[config.mk]
export PLATFORM = ihp-sg13g2
export DESIGN_NAME = conv_viterbi_codec
export DESIGN_NICKNAME = d
export VERILOG_FILES = /design/src/rtl/conv_codec_pkg.sv /design/src/rtl/conv_encoder.sv /design/src/rtl/conv_viterbi_codec.sv
export SDC_FILE = /design/constraint.sdc
export NUM_CORES = 1
export LEC_CHECK = 0
export ABC_CLOCK_PERIOD_IN_PS = 7500
export BUFFER_PORTS_ARGS = -buffer_cell sg13g2_buf_4
export CAP_MARGIN = 10
export CORE_MARGIN = 25
export CORE_UTILIZATION = 35
export DETAILED_ROUTE_END_ITERATION = 8
export SLEW_MARGIN = 20
export SYNTH_ARGS = -nofsm -noshare
export SYNTH_HDL_FRONTEND = slang
export SYNTH_HIERARCHICAL = 1
export SYNTH_SLANG_ARGS = --single-unit
[constraint.sdc]
create_clock -name clk -period 7.5 [get_ports clk]
set_input_delay 1.5 -clock clk [delete_from_list [all_inputs] [get_ports clk]]
set_output_delay 1.5 -clock clk [all_outputs]
set_load 0.005 [all_outputs]
[src/rtl/conv_codec_pkg.sv]
// rtl/conv_codec_pkg.sv - shared trellis types and helpers for the (7,5) K=3 codec
package conv_codec_pkg;

  localparam int NUM_STATES = 4;

  typedef logic [1:0] state_t;

  // Coded symbol {g1,g0} emitted when bit b is shifted into encoder state s.
  function automatic logic [1:0] exp_sym(state_t s, logic b);
    return {b ^ s[1] ^ s[0], b ^ s[0]};
  endfunction

  function automatic logic [1:0] hamming2(logic [1:0] a, logic [1:0] b);
    logic [1:0] x;
    x = a ^ b;
    return {x[1] & x[0], x[1] ^ x[0]};
  endfunction

endpackage

[src/rtl/conv_encoder.sv]
// rtl/conv_encoder.sv - rate-1/2 K=3 convolutional encoder, generators 7,5 octal
module conv_encoder
  import conv_codec_pkg::*;
(
  input  logic       clk,
  input  logic       rst_ni,
  input  logic       enable_i,
  input  logic       d_i,
  output logic       valid_o,
  output logic [1:0] d_o
);

  state_t     s_q, s_d;
  logic [1:0] sym_q, sym_d;
  logic       valid_q;

  always_comb begin
    s_d   = s_q;
    sym_d = sym_q;
    if (enable_i) begin
      sym_d = exp_sym(s_q, d_i);
      s_d   = {d_i, s_q[1]};
    end
  end

  always_ff @(posedge clk or negedge rst_ni) begin
    if (!rst_ni) begin
      s_q     <= '0;
      sym_q   <= '0;
      valid_q <= 1'b0;
    end else begin
      s_q     <= s_d;
      sym_q   <= sym_d;
      valid_q <= enable_i;
    end
  end

  assign valid_o = valid_q;
  assign d_o     = sym_q;

endmodule

[src/rtl/conv_viterbi_codec.sv]
// rtl/conv_viterbi_codec.sv - (7,5) encoder plus 4-state hard-decision register-exchange Viterbi decoder
module conv_viterbi_codec
  import conv_codec_pkg::*;
#(
  parameter int TB_DEPTH = 16,
  parameter int PM_W     = 8,
  parameter int PM_INIT  = 32
) (
  input  logic       clk,
  input  logic       rst,
  input  logic       enc_enable_i,
  input  logic       enc_d_in,
  output logic       enc_valid_o,
  output logic [1:0] enc_d_out,
  input  logic       dec_enable,
  input  logic [1:0] dec_d_in,
  output logic       dec_d_out
);

  conv_encoder u_enc (
    .clk      (clk),
    .rst_ni   (rst),
    .enable_i (enc_enable_i),
    .d_i      (enc_d_in),
    .valid_o  (enc_valid_o),
    .d_o      (enc_d_out)
  );

  localparam logic [PM_W-1:0] PM_MAX = '1;

  logic [PM_W-1:0]     pm_q     [NUM_STATES];
  logic [PM_W-1:0]     pm_d     [NUM_STATES];
  logic [PM_W-1:0]     cand_min [NUM_STATES];
  logic [TB_DEPTH-1:0] surv_q   [NUM_STATES];
  logic [TB_DEPTH-1:0] surv_d   [NUM_STATES];
  logic [PM_W-1:0]     norm;
  logic [PM_W-1:0]     best_pm;
  state_t              best;
  logic                dec_out_q, dec_out_d;

  // ACS per destination state; predecessors differ only in their s[0] bit.
  for (genvar g = 0; g < NUM_STATES; g++) begin : g_acs
    localparam state_t NS = state_t'(g);
    localparam state_t P0 = {NS[0], 1'b0};
    localparam state_t P1 = {NS[0], 1'b1};

    logic [1:0]      bm0, bm1;
    logic [PM_W:0]   sum0, sum1;
    logic [PM_W-1:0] c0, c1;
    logic            win;

    assign bm0  = hamming2(dec_d_in, exp_sym(P0, NS[1]));
    assign bm1  = hamming2(dec_d_in, exp_sym(P1, NS[1]));
    assign sum0 = {1'b0, pm_q[P0]} + {{(PM_W-1){1'b0}}, bm0};
    assign sum1 = {1'b0, pm_q[P1]} + {{(PM_W-1){1'b0}}, bm1};
    assign c0   = sum0[PM_W] ? PM_MAX : sum0[PM_W-1:0];
    assign c1   = sum1[PM_W] ? PM_MAX : sum1[PM_W-1:0];
    assign win  = (c1 < c0);

    assign cand_min[g] = win ? c1 : c0;
    assign pm_d[g]     = cand_min[g] - norm;
    assign surv_d[g]   = {(win ? surv_q[P1][TB_DEPTH-2:0] : surv_q[P0][TB_DEPTH-2:0]), NS[1]};
  end

  always_comb begin
    norm = cand_min[0];
    for (int i = 1; i < NUM_STATES; i++) begin
      if (cand_min[i] < norm) norm = cand_min[i];
    end
  end

  // Output tap selects from the pre-update metrics, lowest index on ties.
  always_comb begin
    best    = '0;
    best_pm = pm_q[0];
    for (int i = 1; i < NUM_STATES; i++) begin
      if (pm_q[i] < best_pm) begin
        best    = state_t'(i);
        best_pm = pm_q[i];
      end
    end
    dec_out_d = surv_q[best][TB_DEPTH-1];
  end

  always_ff @(posedge clk or negedge rst) begin
    if (!rst) begin
      for (int i = 0; i < NUM_STATES; i++) begin
        pm_q[i]   <= (i == 0) ? '0 : PM_W'(PM_INIT);
        surv_q[i] <= '0;
      end
      dec_out_q <= 1'b0;
    end else if (dec_enable) begin
      for (int i = 0; i < NUM_STATES; i++) begin
        pm_q[i]   <= pm_d[i];
        surv_q[i] <= surv_d[i];
      end
      dec_out_q <= dec_out_d;
    end
  end

  assign dec_d_out = dec_out_q;

endmodule

## Word level (Yosys, flattened, before mapping)

Cells that the tools add are included.

- $add $sub $neg: 12
- Order comparisons: 11
- Mux-type cells: 27
- Bitwise logic cells: 15

Operators with widths:

| operator | number |
|---|---|
| 2-to-1 mux 8 bit | 17 |
| less-than comparator 8 bit | 10 |
| adder 8 x 2 -> 9 bit | 8 |
| 2-to-1 mux 15 bit | 4 |
| binary-select mux 16 bit (select 2 bit) | 1 |
| 2-to-1 mux 16 bit | 2 |
| subtractor 8 bit | 4 |
| bitwise XOR 1 bit | 7 |
| AND 1 bit | 4 |
| 2-to-1 mux 2 bit | 2 |
| >= comparator 3 bit (second input constant) | 1 |
| inverter 2 -> 3 bit | 1 |
| inverter 1 bit | 2 |
| inverter 2 bit | 1 |
| 2-to-1 mux 1 bit | 1 |

- Flip-flop bits (word level): 100
- Input port bits: 7
- Output and inout port bits: 4
- Logic and storage cells: 77

## Longest topological paths before layout

Gate-level depths: netlist of run 1.

- Word-level depth: 13
- Depth in mapped cells: 39
- Gate-level depth less buffers: 28

## By module

The synthesis of run 1 kept the hierarchy.

Modules (own cells, without submodules):

| module | instances | cells an instance | area an instance (um^2) | seq. area each (um^2) |
|---|---|---|---|---|
| conv_viterbi_codec | 1 | 1316 | 17865.4 | 4458.0 |
| conv_encoder | 1 | 12 | 346.6 | 244.9 |

## Worst setup path before layout of run 1

OpenSTA, ideal clock, no wires.

- Kind: in2reg
- Start: input dec_d_in[1]
- End: register pm_q[14] (netlist bit)
- Setup time: 0.122 ns
- Arrival: 5.481 ns
- Data required time: 7.378 ns
- Setup slack: 1.897 ns
- Stages: 35
- Buffers on the path: 7
- Cell sequence: buf_8 -> buf_8 -> buf_4 -> nor2b_1 -> a21oi_1 -> buf_4 -> nand4_1 -> mux2_1 -> nor2_1 -> nor4_1 -> a21oi_2 -> mux2_1 -> buf_4 -> or2_1 -> a221oi_1 -> o21ai_1 -> a221oi_1 -> or3_1 -> nand3_1 -> buf_4 -> mux2_2 -> a22oi_1 -> a221oi_1 -> nor2_2 -> mux2_1 -> buf_2 -> and2_1 -> o21ai_1 -> a21o_2 -> o21ai_1 -> o21ai_1 -> nand3_1 -> nand3_1 -> xnor2_1 -> mux2_1

- Cells in the longest elaborated chain, start to end: 13
- Elaborated cells on any way between the ends: 41
- Classes of those cells: add/sub (9); order compare (7); mux (15); bitwise (10)

RTL lines:

| what | line | RTL |
|---|---|---|
| start, declared | conv_viterbi_codec.sv:16 | `input logic [1:0] dec_d_in,` |
| inverter 1 bit (no line) / inverter 2 bit (equally long branches) | n/a |  |
| bitwise XOR 1 bit / AND 1 bit (equally long branches) | conv_codec_pkg.sv:16 | `return {x[1] & x[0], x[1] ^ x[0]};` |
| adder 8 x 2 -> 9 bit, on equally long branches | conv_viterbi_codec.sv:54, conv_viterbi_codec.sv:55 |  |
| 2-to-1 mux 8 bit, on equally long branches | conv_viterbi_codec.sv:56, conv_viterbi_codec.sv:57 |  |
| less-than comparator 8 bit | conv_viterbi_codec.sv:58 | `assign win = (c1 < c0);` |
| 2-to-1 mux 8 bit | conv_viterbi_codec.sv:60 | `assign cand_min[g] = win ? c1 : c0;` |
| less-than comparator 8 bit | conv_viterbi_codec.sv:68 | `if (cand_min[i] < norm) norm = cand_min[i];` |
| 2-to-1 mux 8 bit | conv_viterbi_codec.sv:68 |  |
| less-than comparator 8 bit | conv_viterbi_codec.sv:68 |  |
| 2-to-1 mux 8 bit | conv_viterbi_codec.sv:68 |  |
| less-than comparator 8 bit | conv_viterbi_codec.sv:68 |  |
| 2-to-1 mux 8 bit | conv_viterbi_codec.sv:68 |  |
| subtractor 8 bit (*) | conv_viterbi_codec.sv:61 | `assign pm_d[g] = cand_min[g] - norm;` |
| end signal, assigned by index | conv_viterbi_codec.sv:88 | `pm_q[i] <= (i == 0) ? '0 : PM_W'(PM_INIT);` |
| end signal, assigned by index | conv_viterbi_codec.sv:94 | `pm_q[i] <= pm_d[i];` |
| end, declared | conv_viterbi_codec.sv:31 | `logic [PM_W-1:0] pm_q [NUM_STATES];` |

Every way passes the cells marked *; elsewhere a longest branch is shown, timed or not.
A chain may end at the register's enable or synchronous reset.

## Worst setup path after layout of run 1

Same ends and word-level chain as after synthesis.

==> results of run 1 <==
## state kept, by name, indices dropped and copies added, names as in the netlist
| register | count |
|---|---|
| u_enc/valid_o | 1 |
| dec_d_out | 1 |
| surv_q | 58 |
| u_enc/s_q | 2 |
| u_enc/d_o | 2 |
| pm_q | 32 |
## worst min-delay path by stage
stage / endpoint / cells past startpoint
after floorplan: surv_q[34] / 2
after global routing: surv_q[50] / 2
after CTS: surv_q[50] / 2
after global placement: surv_q[34] / 2
after detailed placement: surv_q[0] / 1
final: surv_q[50] / 2
## metrics by stage
stage | worst slack, ns | hold slack, ns
2_1_floorplan | 1.897 | 0.2718
3_3_place_gp | 0.6086 | 0.2834
3_5_place_dp | 0.4972 | 0.2935
4_1_cts | 0.8014 | 0.3032
5_1_grt | 0.2834 | 0.3262
6_report | 0.7242 | 0.2992
## cell usage after synthesis
cell and n:
nand2_2 4, buf_4 24, or2_1 23, nor3_2 3
and3_1 12, a21oi_1 95, xor2_1 9, a221oi_1 22
a21o_2 1, buf_1 48, mux2_2 3, a21o_1 45
and2_1 34, nor4_1 7, nor2_2 4, a22oi_1 27
inv_1 68, or4_1 1, nand3_1 45, nor2b_1 23
nor2_1 96, nor4_2 1, or3_1 7, nand2_1 117
o21ai_1 128, nand4_1 29, a21oi_2 6, and3_2 2
nor3_1 15, and4_1 4, xnor2_1 55, nand2b_1 32
nor2b_2 1, buf_2 30, buf_8 19, dfrbpq_1 96
nand3b_1 11, nand2b_2 2, mux2_1 179
## logic make-up (layout without fill, tap and decap cells)
family	Yosys count	after routing
AO/OA/AOI/OAI	324	324
XOR/XNOR	64	64
buffers and inverters	189	202
flip-flops	96	96
multiplexers	182	182
AND/OR/NAND/NOR	473	473
## final cells by class
class	count	area [sq um]
Clock buffer	17	749.3
Timing Repair Buffer	117	921.7
Fill cell	3292	32270
Sequential cell	96	4703
Multi-Input combinational cell	1043	11720
Inverter	68	370.1
## routing by layer
layer | vias to the layer above | part of all wire | track usage
Metal1 | 4699 | - | -
Metal4 | 6 | 0.054 | 0.001833
Metal2 | 4401 | 0.49 | 0.1561
Metal3 | 325 | 0.46 | 0.1058
Metal5 | - | 0.00060 | 0
## tightest hold or removal path: cells and delay by family, from the launching register on
family,cells,cell delay [ns]
AO/OA/AOI/OAI,1,0.04
flip-flops,1,0.18
AND/OR/NAND/NOR,1,0.04
==> impl_metrics.tcl, run 1 <==
set metrics [dict create \
    metal4_length_microns 2082 \
    failed_checks "fanout limit" \
    grt_pass1_wl_microns 59700 \
    num_vias 9431 \
    drive_gt1_frac 0.04027 \
    rr_worst_depth 30 \
    wirelength_metal2_microns 18690 \
    grt_pass1_vias 9108 \
    crit_slowest_cell "xnor2_1" \
    min_period_ns 6.776 \
    drt_first_pass_iters 4 \
    dp.cells 1324 \
    synth_xor_area_frac 0.05101 \
    antenna_found_initial 0 \
    ys_warn_count 4 \
    crit_path_end "pm_q[14]" \
    cts.path.max_buffers 2 \
    synth_top_area_frac 0.2582 \
    vias_per_cell 7.033 \
    placed_area_sq_mm 0.01772 \
    endpoint_kind "flip-flop" \
    min_from "surv_q[50]" \
    cts_tree "built" \
    syn_area_per_cell_sq_um 13.71 \
    num_rows 59 \
    start_kind "primary input" \
    drv_fanout 1 \
    seq_area_frac_synth 0.2582 \
    synth_compound_area_frac 0.1817 \
    holdBufCountCts 0 \
    ant_nets 0 \
    cts_sinks 96 \
    core_sq_mm 0.05074 \
    tns_ns 0 \
    finalNetCount 1350 \
    path_delay_family "compound AO/OA/AOI/OAI gates" \
    crit_required_ns 7.68 \
    totalWireLength_microns 38280 \
    synthTopCellsByArea "dfrbpq_1 (26%), mux2_1 (18%), o21ai_1 (6.4%)" \
    n_antenna_cell 0 \
    synth-seq-cells 96 \
    reg2reg_from "pm_q[24]" \
    critPathMaxFanout 8 \
    dp_hpwl_microns 30710 \
    mostFrequentLayoutCells "mux2_1 (179), o21ai_1 (128), nand2_1 (117), buf_1 (107)" \
    outcome "complete, but fails checks" \
    ios 11 \
    skew_ns 0.01028 \
    cp.arrival_ns 6.95 \
    initial_utilization 0.3589 \
    postCtsSetupRepairBufs 0 \
    worst_pin_slew_ns 0.4749 \
    slew_headroom 0.8106 \
    overflow 0 \
    cp_common_cell "o21ai_1" \
    syn_to_final_growth_pct 1.395 \
    yosys.area_share.simple 0.2293 \
    post_drt_wl_per_cell_microns 28.54 \
    fin_util 0.3639 \
    taps 0 \
    metal3_wirelength_microns 17480 \
    fmax_ghz 0.1476 \
    startpoint "dec_d_in[1]" \
    path_clk_slew_ns 0.03 \
    period_share 0.9034 \
    synth_mux_area_frac 0.1816 \
    cp.depth 32 \
    drv_cap 0 \
    rsz0062_at_grt "false" \
    path_class "primary input to flip-flop" \
    hold_viol 0 \
    synth_area_sq_mm 0.01821 \
    clock_latency_ns 0.30 \
    ys_types 39 \
    hp-class "flip-flop to flip-flop" \
    syn_nets 1335 \
    instances_no_fill 1341 \
    drcViolationCount 0 \
    drt_iter0_drc 680 \
    final-max-slew-violation-count 0 \
    ctsResizeCount 0 \
    cts_made_buffers 17 \
    finalInstanceArea_sq_mm 0.01847 \
    rr_endpoint "pm_q[14]" \
    yosysTopAreaCell "dfrbpq_1" \
    rrSetupSlack_ns 1.85 \
    setup_viol 0 \
    grt_max_degree 17 \
    fp.dieH_microns 278.1 \
    die_w_microns 278.1 \
    syn_inst 1328 \
    die_area_sq_mm 0.07735 \
    cp_slowest_stage_delay_ns 0.39 \
    layout_commonest_cell "mux2_1" \
    cts-htree-levels 4 \
    gp_congestion 0.5211 \
    cts-root-buf "buf_8" \
    grt_usage 0.06466 \
    synth_comb_area_leader "simple AND/OR/NAND/NOR gates" \
    port_buffers 10 \
    path_buf_inv 4 \
]
Power of run 1 is not shown: default switching activity piles up to over one toggle a cycle in this logic, so the estimate is an artifact.
==> run 2: changes to the inputs <==
--- a/config.mk
+++ b/config.mk
@@ -5,10 +5,10 @@
 export SDC_FILE = /design/constraint.sdc
 export NUM_CORES = 1
 export LEC_CHECK = 0
+export ABC_AREA = 1
 export ABC_CLOCK_PERIOD_IN_PS = 7500
 export BUFFER_PORTS_ARGS = -buffer_cell sg13g2_buf_4
 export CAP_MARGIN = 10
-export CORE_MARGIN = 25
 export CORE_UTILIZATION = 35
 export DETAILED_ROUTE_END_ITERATION = 8
 export SLEW_MARGIN = 20
==> run 2 against run 1 <==
Net effect:
- count of clock-buffer cells in the layout did not move
- fmax grew 2.3%
- sequential cell count did not move
- clock skew down 0.0011 ns
- the flow still finishes with violations (fanout limit)
- hold slack got worse by 0.0071 ns
- via count down 15%
- highest routed layer is now Metal4
- cell count hardly changed
- setup slack gained 0.15 ns
- design area shrank 14%
==> impl_metrics.tcl, run 2 <==
set metrics [dict create \
    ys_types 34 \
    cp_slowest_stage_delay_ns 0.37 \
    num_rows 54 \
    synth_compound_area_frac 0.2273 \
    syn_area_per_cell_sq_um 11.54 \
    n_antenna_cell 0 \
    setup_viol 0 \
    postCtsSetupRepairBufs 0 \
    cts-htree-levels 4 \
    layout_commonest_cell "nand2_1" \
    fmax_ghz 0.1509 \
    hp-class "flip-flop to flip-flop" \
    grt_usage 0.06743 \
    clock_latency_ns 0.30 \
    regMostFlops "surv_q" \
    die_area_sq_mm 0.05850 \
    cts_sinks 96 \
    cts-root-buf "buf_8" \
    critPathMaxFanout 8 \
    totalWireLength_microns 28860 \
    ios 11 \
    cts_tree "built" \
    drt_first_pass_iters 4 \
    synth_area_sq_mm 0.01498 \
    yosys.area_share.simple 0.3044 \
    rsz0062_at_grt "false" \
    synthTopCellsByArea "dfrbpq_1 (31%), o21ai_1 (12%), nand2_1 (9.7%)" \
    skew_ns 0.009140 \
    largest_reg_flops 58 \
    grt_pass1_vias 7937 \
    cts_made_buffers 17 \
    num_vias 7973 \
    worst_pin_slew_ns 0.4012 \
    cp_common_cell "nand2_2" \
    multi_input_area_sq_mm 0.008564 \
    synth_top_area_frac 0.3140 \
    core_sq_mm 0.04213 \
    post_drt_wl_per_cell_microns 21.54 \
    ys_warn_count 4 \
    fp.dieH_microns 241.9 \
    grt_pass1_wl_microns 47920 \
    outcome "complete, but fails checks" \
    fillers 2810 \
    path_class "primary input to flip-flop" \
    finalNetCount 1349 \
    path_delay_family "simple AND/OR/NAND/NOR gates" \
    min_period_ns 6.625 \
    holdBufCountCts 0 \
    endpoint_kind "flip-flop" \
    mostFrequentLayoutCells "nand2_1 (200), o21ai_1 (195), inv_1 (189), nor2_1 (124), a21oi_1 (114)" \
    synth_xor_area_frac 0.03877 \
    yosysTopAreaCell "dfrbpq_1" \
    final-max-slew-violation-count 0 \
    drv_cap 0 \
    period_share 0.8834 \
    vias_per_cell 5.950 \
    syn_inst 1298 \
    hold_viol 0 \
    synth_comb_area_leader "simple AND/OR/NAND/NOR gates" \
    overflow 0 \
    seq_area_frac_synth 0.3140 \
    ctsResizeCount 0 \
    regArea_sq_mm 0.004703 \
    metal4_length_microns 630 \
    tns_ns 0 \
    gp_congestion 0.4607 \
    failed_checks "fanout limit" \
    synth_mux_area_frac 0.001211 \
    antenna_found_initial 0 \
    path_buf_inv 7 \
    syn_nets 1305 \
    yosys_most_used_dff "dfrbpq_1" \
    start_kind "primary input" \
    syn_to_final_growth_pct 5.669 \
    drt_iter0_drc 464 \
    yosys-top-cells-count "nand2_1 (200), o21ai_1 (195), inv_1 (189)" \
    top_layer_used "Metal4" \
    slew_headroom 0.8400 \
    taps 0 \
    dp_hpwl_microns 23470 \
    crit_required_ns 7.67 \
    port_buffers 10 \
    drcViolationCount 0 \
    metal3_wirelength_microns 13100 \
    synth_most_common_cell "nand2_1" \
    synth-seq-cells 96 \
    reg_top3 "surv_q (58), pm_q (32)" \
    path_clk_slew_ns 0.03 \
    grt_max_degree 17 \
    die_w_microns 241.9 \
    cts.path.max_buffers 2 \
    drive_gt1_frac 0.1090 \
    initial_utilization 0.3555 \
    drv_fanout 1 \
    ant_nets 0 \
    cp.arrival_ns 6.80 \
    crit_slowest_cell "o21ai_1" \
    wirelength_metal2_microns 15130 \
]
run 2: cell types whose count changed after synthesis, sizes merged, moves of 36 or more:
cell,previous run,this run
buf,121,64
inv,68,195
mux2,182,1
nor2,100,136
a21o,46,10
o21ai,128,195
nand2,121,282
run 2: cell type report:
type | count | area share
multi-input combinational | 943 | 0.5411
timing repair buffer | 89 | 0.04643
clock buffer | 17 | 0.04735
inverter | 195 | 0.06798
sequential | 96 | 0.2971
run 2: per-layer routing:
metal / track usage / up-vias
Metal3: 0.1104 / 126
Metal4: 0 / 0
Metal1: - / 4329
Metal5: 0 / -
Metal2: 0.1645 / 3518
run 2: path summary, 6_finish.rpt:
path | from | to | slack (ns) | cells past startpoint
worst min register to register | surv_q[0] | surv_q[0] | 0.29 | 2
worst max-delay path | dec_d_in[1] | pm_q[15] | 0.87 | 60
worst max register to register | pm_q[29] | pm_q[15] | 1.76 | 58
max in group asynchronous | rst | pm_q[18] | 4.98 | 6
worst min-delay path | surv_q[0] | surv_q[0] | 0.29 | 2
min in group asynchronous | rst | surv_q[9] | 1.40 | 1
run 2: stage by stage:
stage,instances,hold WS (ns),instance area (sq um),util,worst slack (ns)
4_1_cts,1336,0.2978,15780,0.3746,0.6808
6_report,1340,0.2921,15830,0.3757,0.8748
5_1_grt,1340,0.3120,15830,0.3757,0.1323
3_5_place_dp,1319,0.2844,15030,0.3568,0.4013
3_3_place_gp,1319,0.2796,15030,0.3568,0.5597
2_1_floorplan,1298,0.2665,14980,-,1.806
run 2: cell families (layout without fill, tap and decap cells):
logic type      count (synthesis)  count (layout)
mux                             1               1
buf+inv                       259             301
xor+xnor                       40              40
simple gates                  543             543
flops                          96              96
compound gates                359             359
run 2: tightest hold or removal path: cells and delay by family, from the launching register on:
| kind | cells | cell delay, ns |
|---|---|---|
| buf+inv | 1 | 0.04 |
| flops | 1 | 0.16 |
| simple gates | 1 | 0.05 |
Power of run 2 is left out for the same reason.
==> run 3: changes to the inputs <==
--- a/config.mk
+++ b/config.mk
@@ -9,8 +9,10 @@
 export ABC_CLOCK_PERIOD_IN_PS = 7500
 export BUFFER_PORTS_ARGS = -buffer_cell sg13g2_buf_4
 export CAP_MARGIN = 10
-export CORE_UTILIZATION = 35
+export CORE_MARGIN = 22
+export CORE_UTILIZATION = 50
 export DETAILED_ROUTE_END_ITERATION = 8
+export PLACE_DENSITY = 0.66
 export SLEW_MARGIN = 20
 export SYNTH_ARGS = -nofsm -noshare
 export SYNTH_HDL_FRONTEND = slang
==> run 3 against run 2 <==
Net effect:
- the run still ends with fanout limit unresolved
- sequential share of layout area rose by 0.11 points
- setup slack got worse by 0.33 ns
- global-route usage rose by 1.5 points
- highest routed layer is now Metal5
==> impl_metrics.tcl, run 3 (same netlist as run 2, synthesis figures left out) <==
set metrics [dict create \
    clock_latency_ns 0.30 \
    path_class "primary input to flip-flop" \
    initial_utilization 0.5096 \
    largest_reg_flops 58 \
    finalNetCount 1343 \
    drv_cap 0 \
    fin_util 0.5364 \
    grt_usage 0.08237 \
    regMostFlops "surv_q" \
    cts.path.max_buffers 2 \
    syn_to_final_growth_pct 5.269 \
    cts_tree "built" \
    grt_max_degree 17 \
    metal3_wirelength_microns 13830 \
    mostFrequentLayoutCells "nand2_1 (200), o21ai_1 (195), inv_1 (189), nor2_1 (124), a21oi_1 (114)" \
    rsz0062_at_grt "false" \
    crit_required_ns 7.68 \
    taps 0 \
    drive_gt1_frac 0.1087 \
    cp.arrival_ns 7.13 \
    period_share 0.9269 \
    cts-root-buf "buf_8" \
    metal4_length_microns 849 \
    overflow 0 \
    gp_congestion 0.4827 \
    start_kind "primary input" \
    crit_slowest_cell "xnor2_1" \
    drcViolationCount 0 \
    outcome "complete, but fails checks" \
    worst_pin_slew_ns 0.4470 \
    hold_viol 0 \
    skew_ns 0.01466 \
    slew_headroom 0.8217 \
    reg_top3 "surv_q (58), pm_q (32)" \
    critPathMaxFanout 8 \
    fp.dieH_microns 217.1 \
    ctsResizeCount 0 \
    cp_common_cell "nand2_2" \
    core_sq_mm 0.02939 \
    antenna_found_initial 0 \
    fmax_ghz 0.1438 \
    grt_pass1_wl_microns 46650 \
    holdBufCountCts 0 \
    hp-class "flip-flop to flip-flop" \
    grt_pass1_vias 8074 \
    dp_hpwl_microns 23400 \
    layout_commonest_cell "nand2_1" \
    num_rows 45 \
    die_area_sq_mm 0.04712 \
    post_drt_wl_per_cell_microns 21.65 \
    drt_first_pass_iters 5 \
    tns_ns 0 \
    die_w_microns 217.1 \
    drt_iter0_drc 369 \
    fillers 1770 \
    cp_slowest_stage_delay_ns 0.36 \
    wirelength_metal2_microns 14170 \
    totalWireLength_microns 28880 \
    cts_made_buffers 17 \
    min_period_ns 6.952 \
    final-max-slew-violation-count 0 \
    vias_per_cell 6.067 \
    ant_nets 0 \
    ios 11 \
    failed_checks "fanout limit" \
    setup_viol 0 \
    cts_sinks 96 \
    endpoint_kind "flip-flop" \
    path_clk_slew_ns 0.03 \
    port_buffers 10 \
    cts-htree-levels 4 \
    drv_fanout 1 \
    postCtsSetupRepairBufs 0 \
    num_vias 8093 \
    n_antenna_cell 0 \
]
-- run 3: worst paths after layout --
| check | to | startpoint | depth (start not counted) | slack, ns |
|---|---|---|---|---|
| setup / recovery | pm_q[23] | dec_d_in[0] | 60 | 0.55 |
| hold / removal | surv_q[0] | surv_q[0] | 2 | 0.29 |
| setup reg to reg | pm_q[23] | pm_q[29] | 61 | 1.78 |
| hold reg to reg | surv_q[0] | surv_q[0] | 2 | 0.29 |
| max in group asynchronous | surv_q[58] | rst | 5 | 5.13 |
| min in group asynchronous | pm_q[1] | rst | 1 | 1.43 |
-- run 3: critical path: cells and delay by family --
kind | cells | cell delay (ns)
simple gates | 41 | 2.64
buf+inv | 10 | 1.27
compound gates | 7 | 1.06
xor+xnor | 2 | 0.60
-- run 3: area by class of cell --
class | count | area [sq um] | area share
Sequential cell | 96 | 4703 | 0.2983
Timing Repair Buffer | 83 | 675.0 | 0.04281
Inverter | 195 | 1076 | 0.06824
Multi-Input combinational cell | 943 | 8564 | 0.5432
Clock buffer | 17 | 749.3 | 0.04753
-- run 3: metrics by stage --
step                hold slack [ns]  setup slack, ns  instance area (sq um)  std cells
global route                 0.3121          0.03067                  15770       1334
global placement             0.2871           0.5105                  15020       1317
floorplan                    0.2665            1.806                  14980       1298
CTS                          0.2994           0.6611                  15770       1334
detailed placement           0.2844           0.3782                  15020       1317
finish                       0.2922           0.5479                  15770       1334
-- run 3: routing by layer --
metal   global-route usage  vias up  share of wire
Metal4                   0        4          0.029
Metal2              0.1910     3639           0.49
Metal3              0.1433      147           0.48
Metal1                   -     4303              -
Metal5                   0        -        0.00094
Power of run 3 is left out for the same reason.
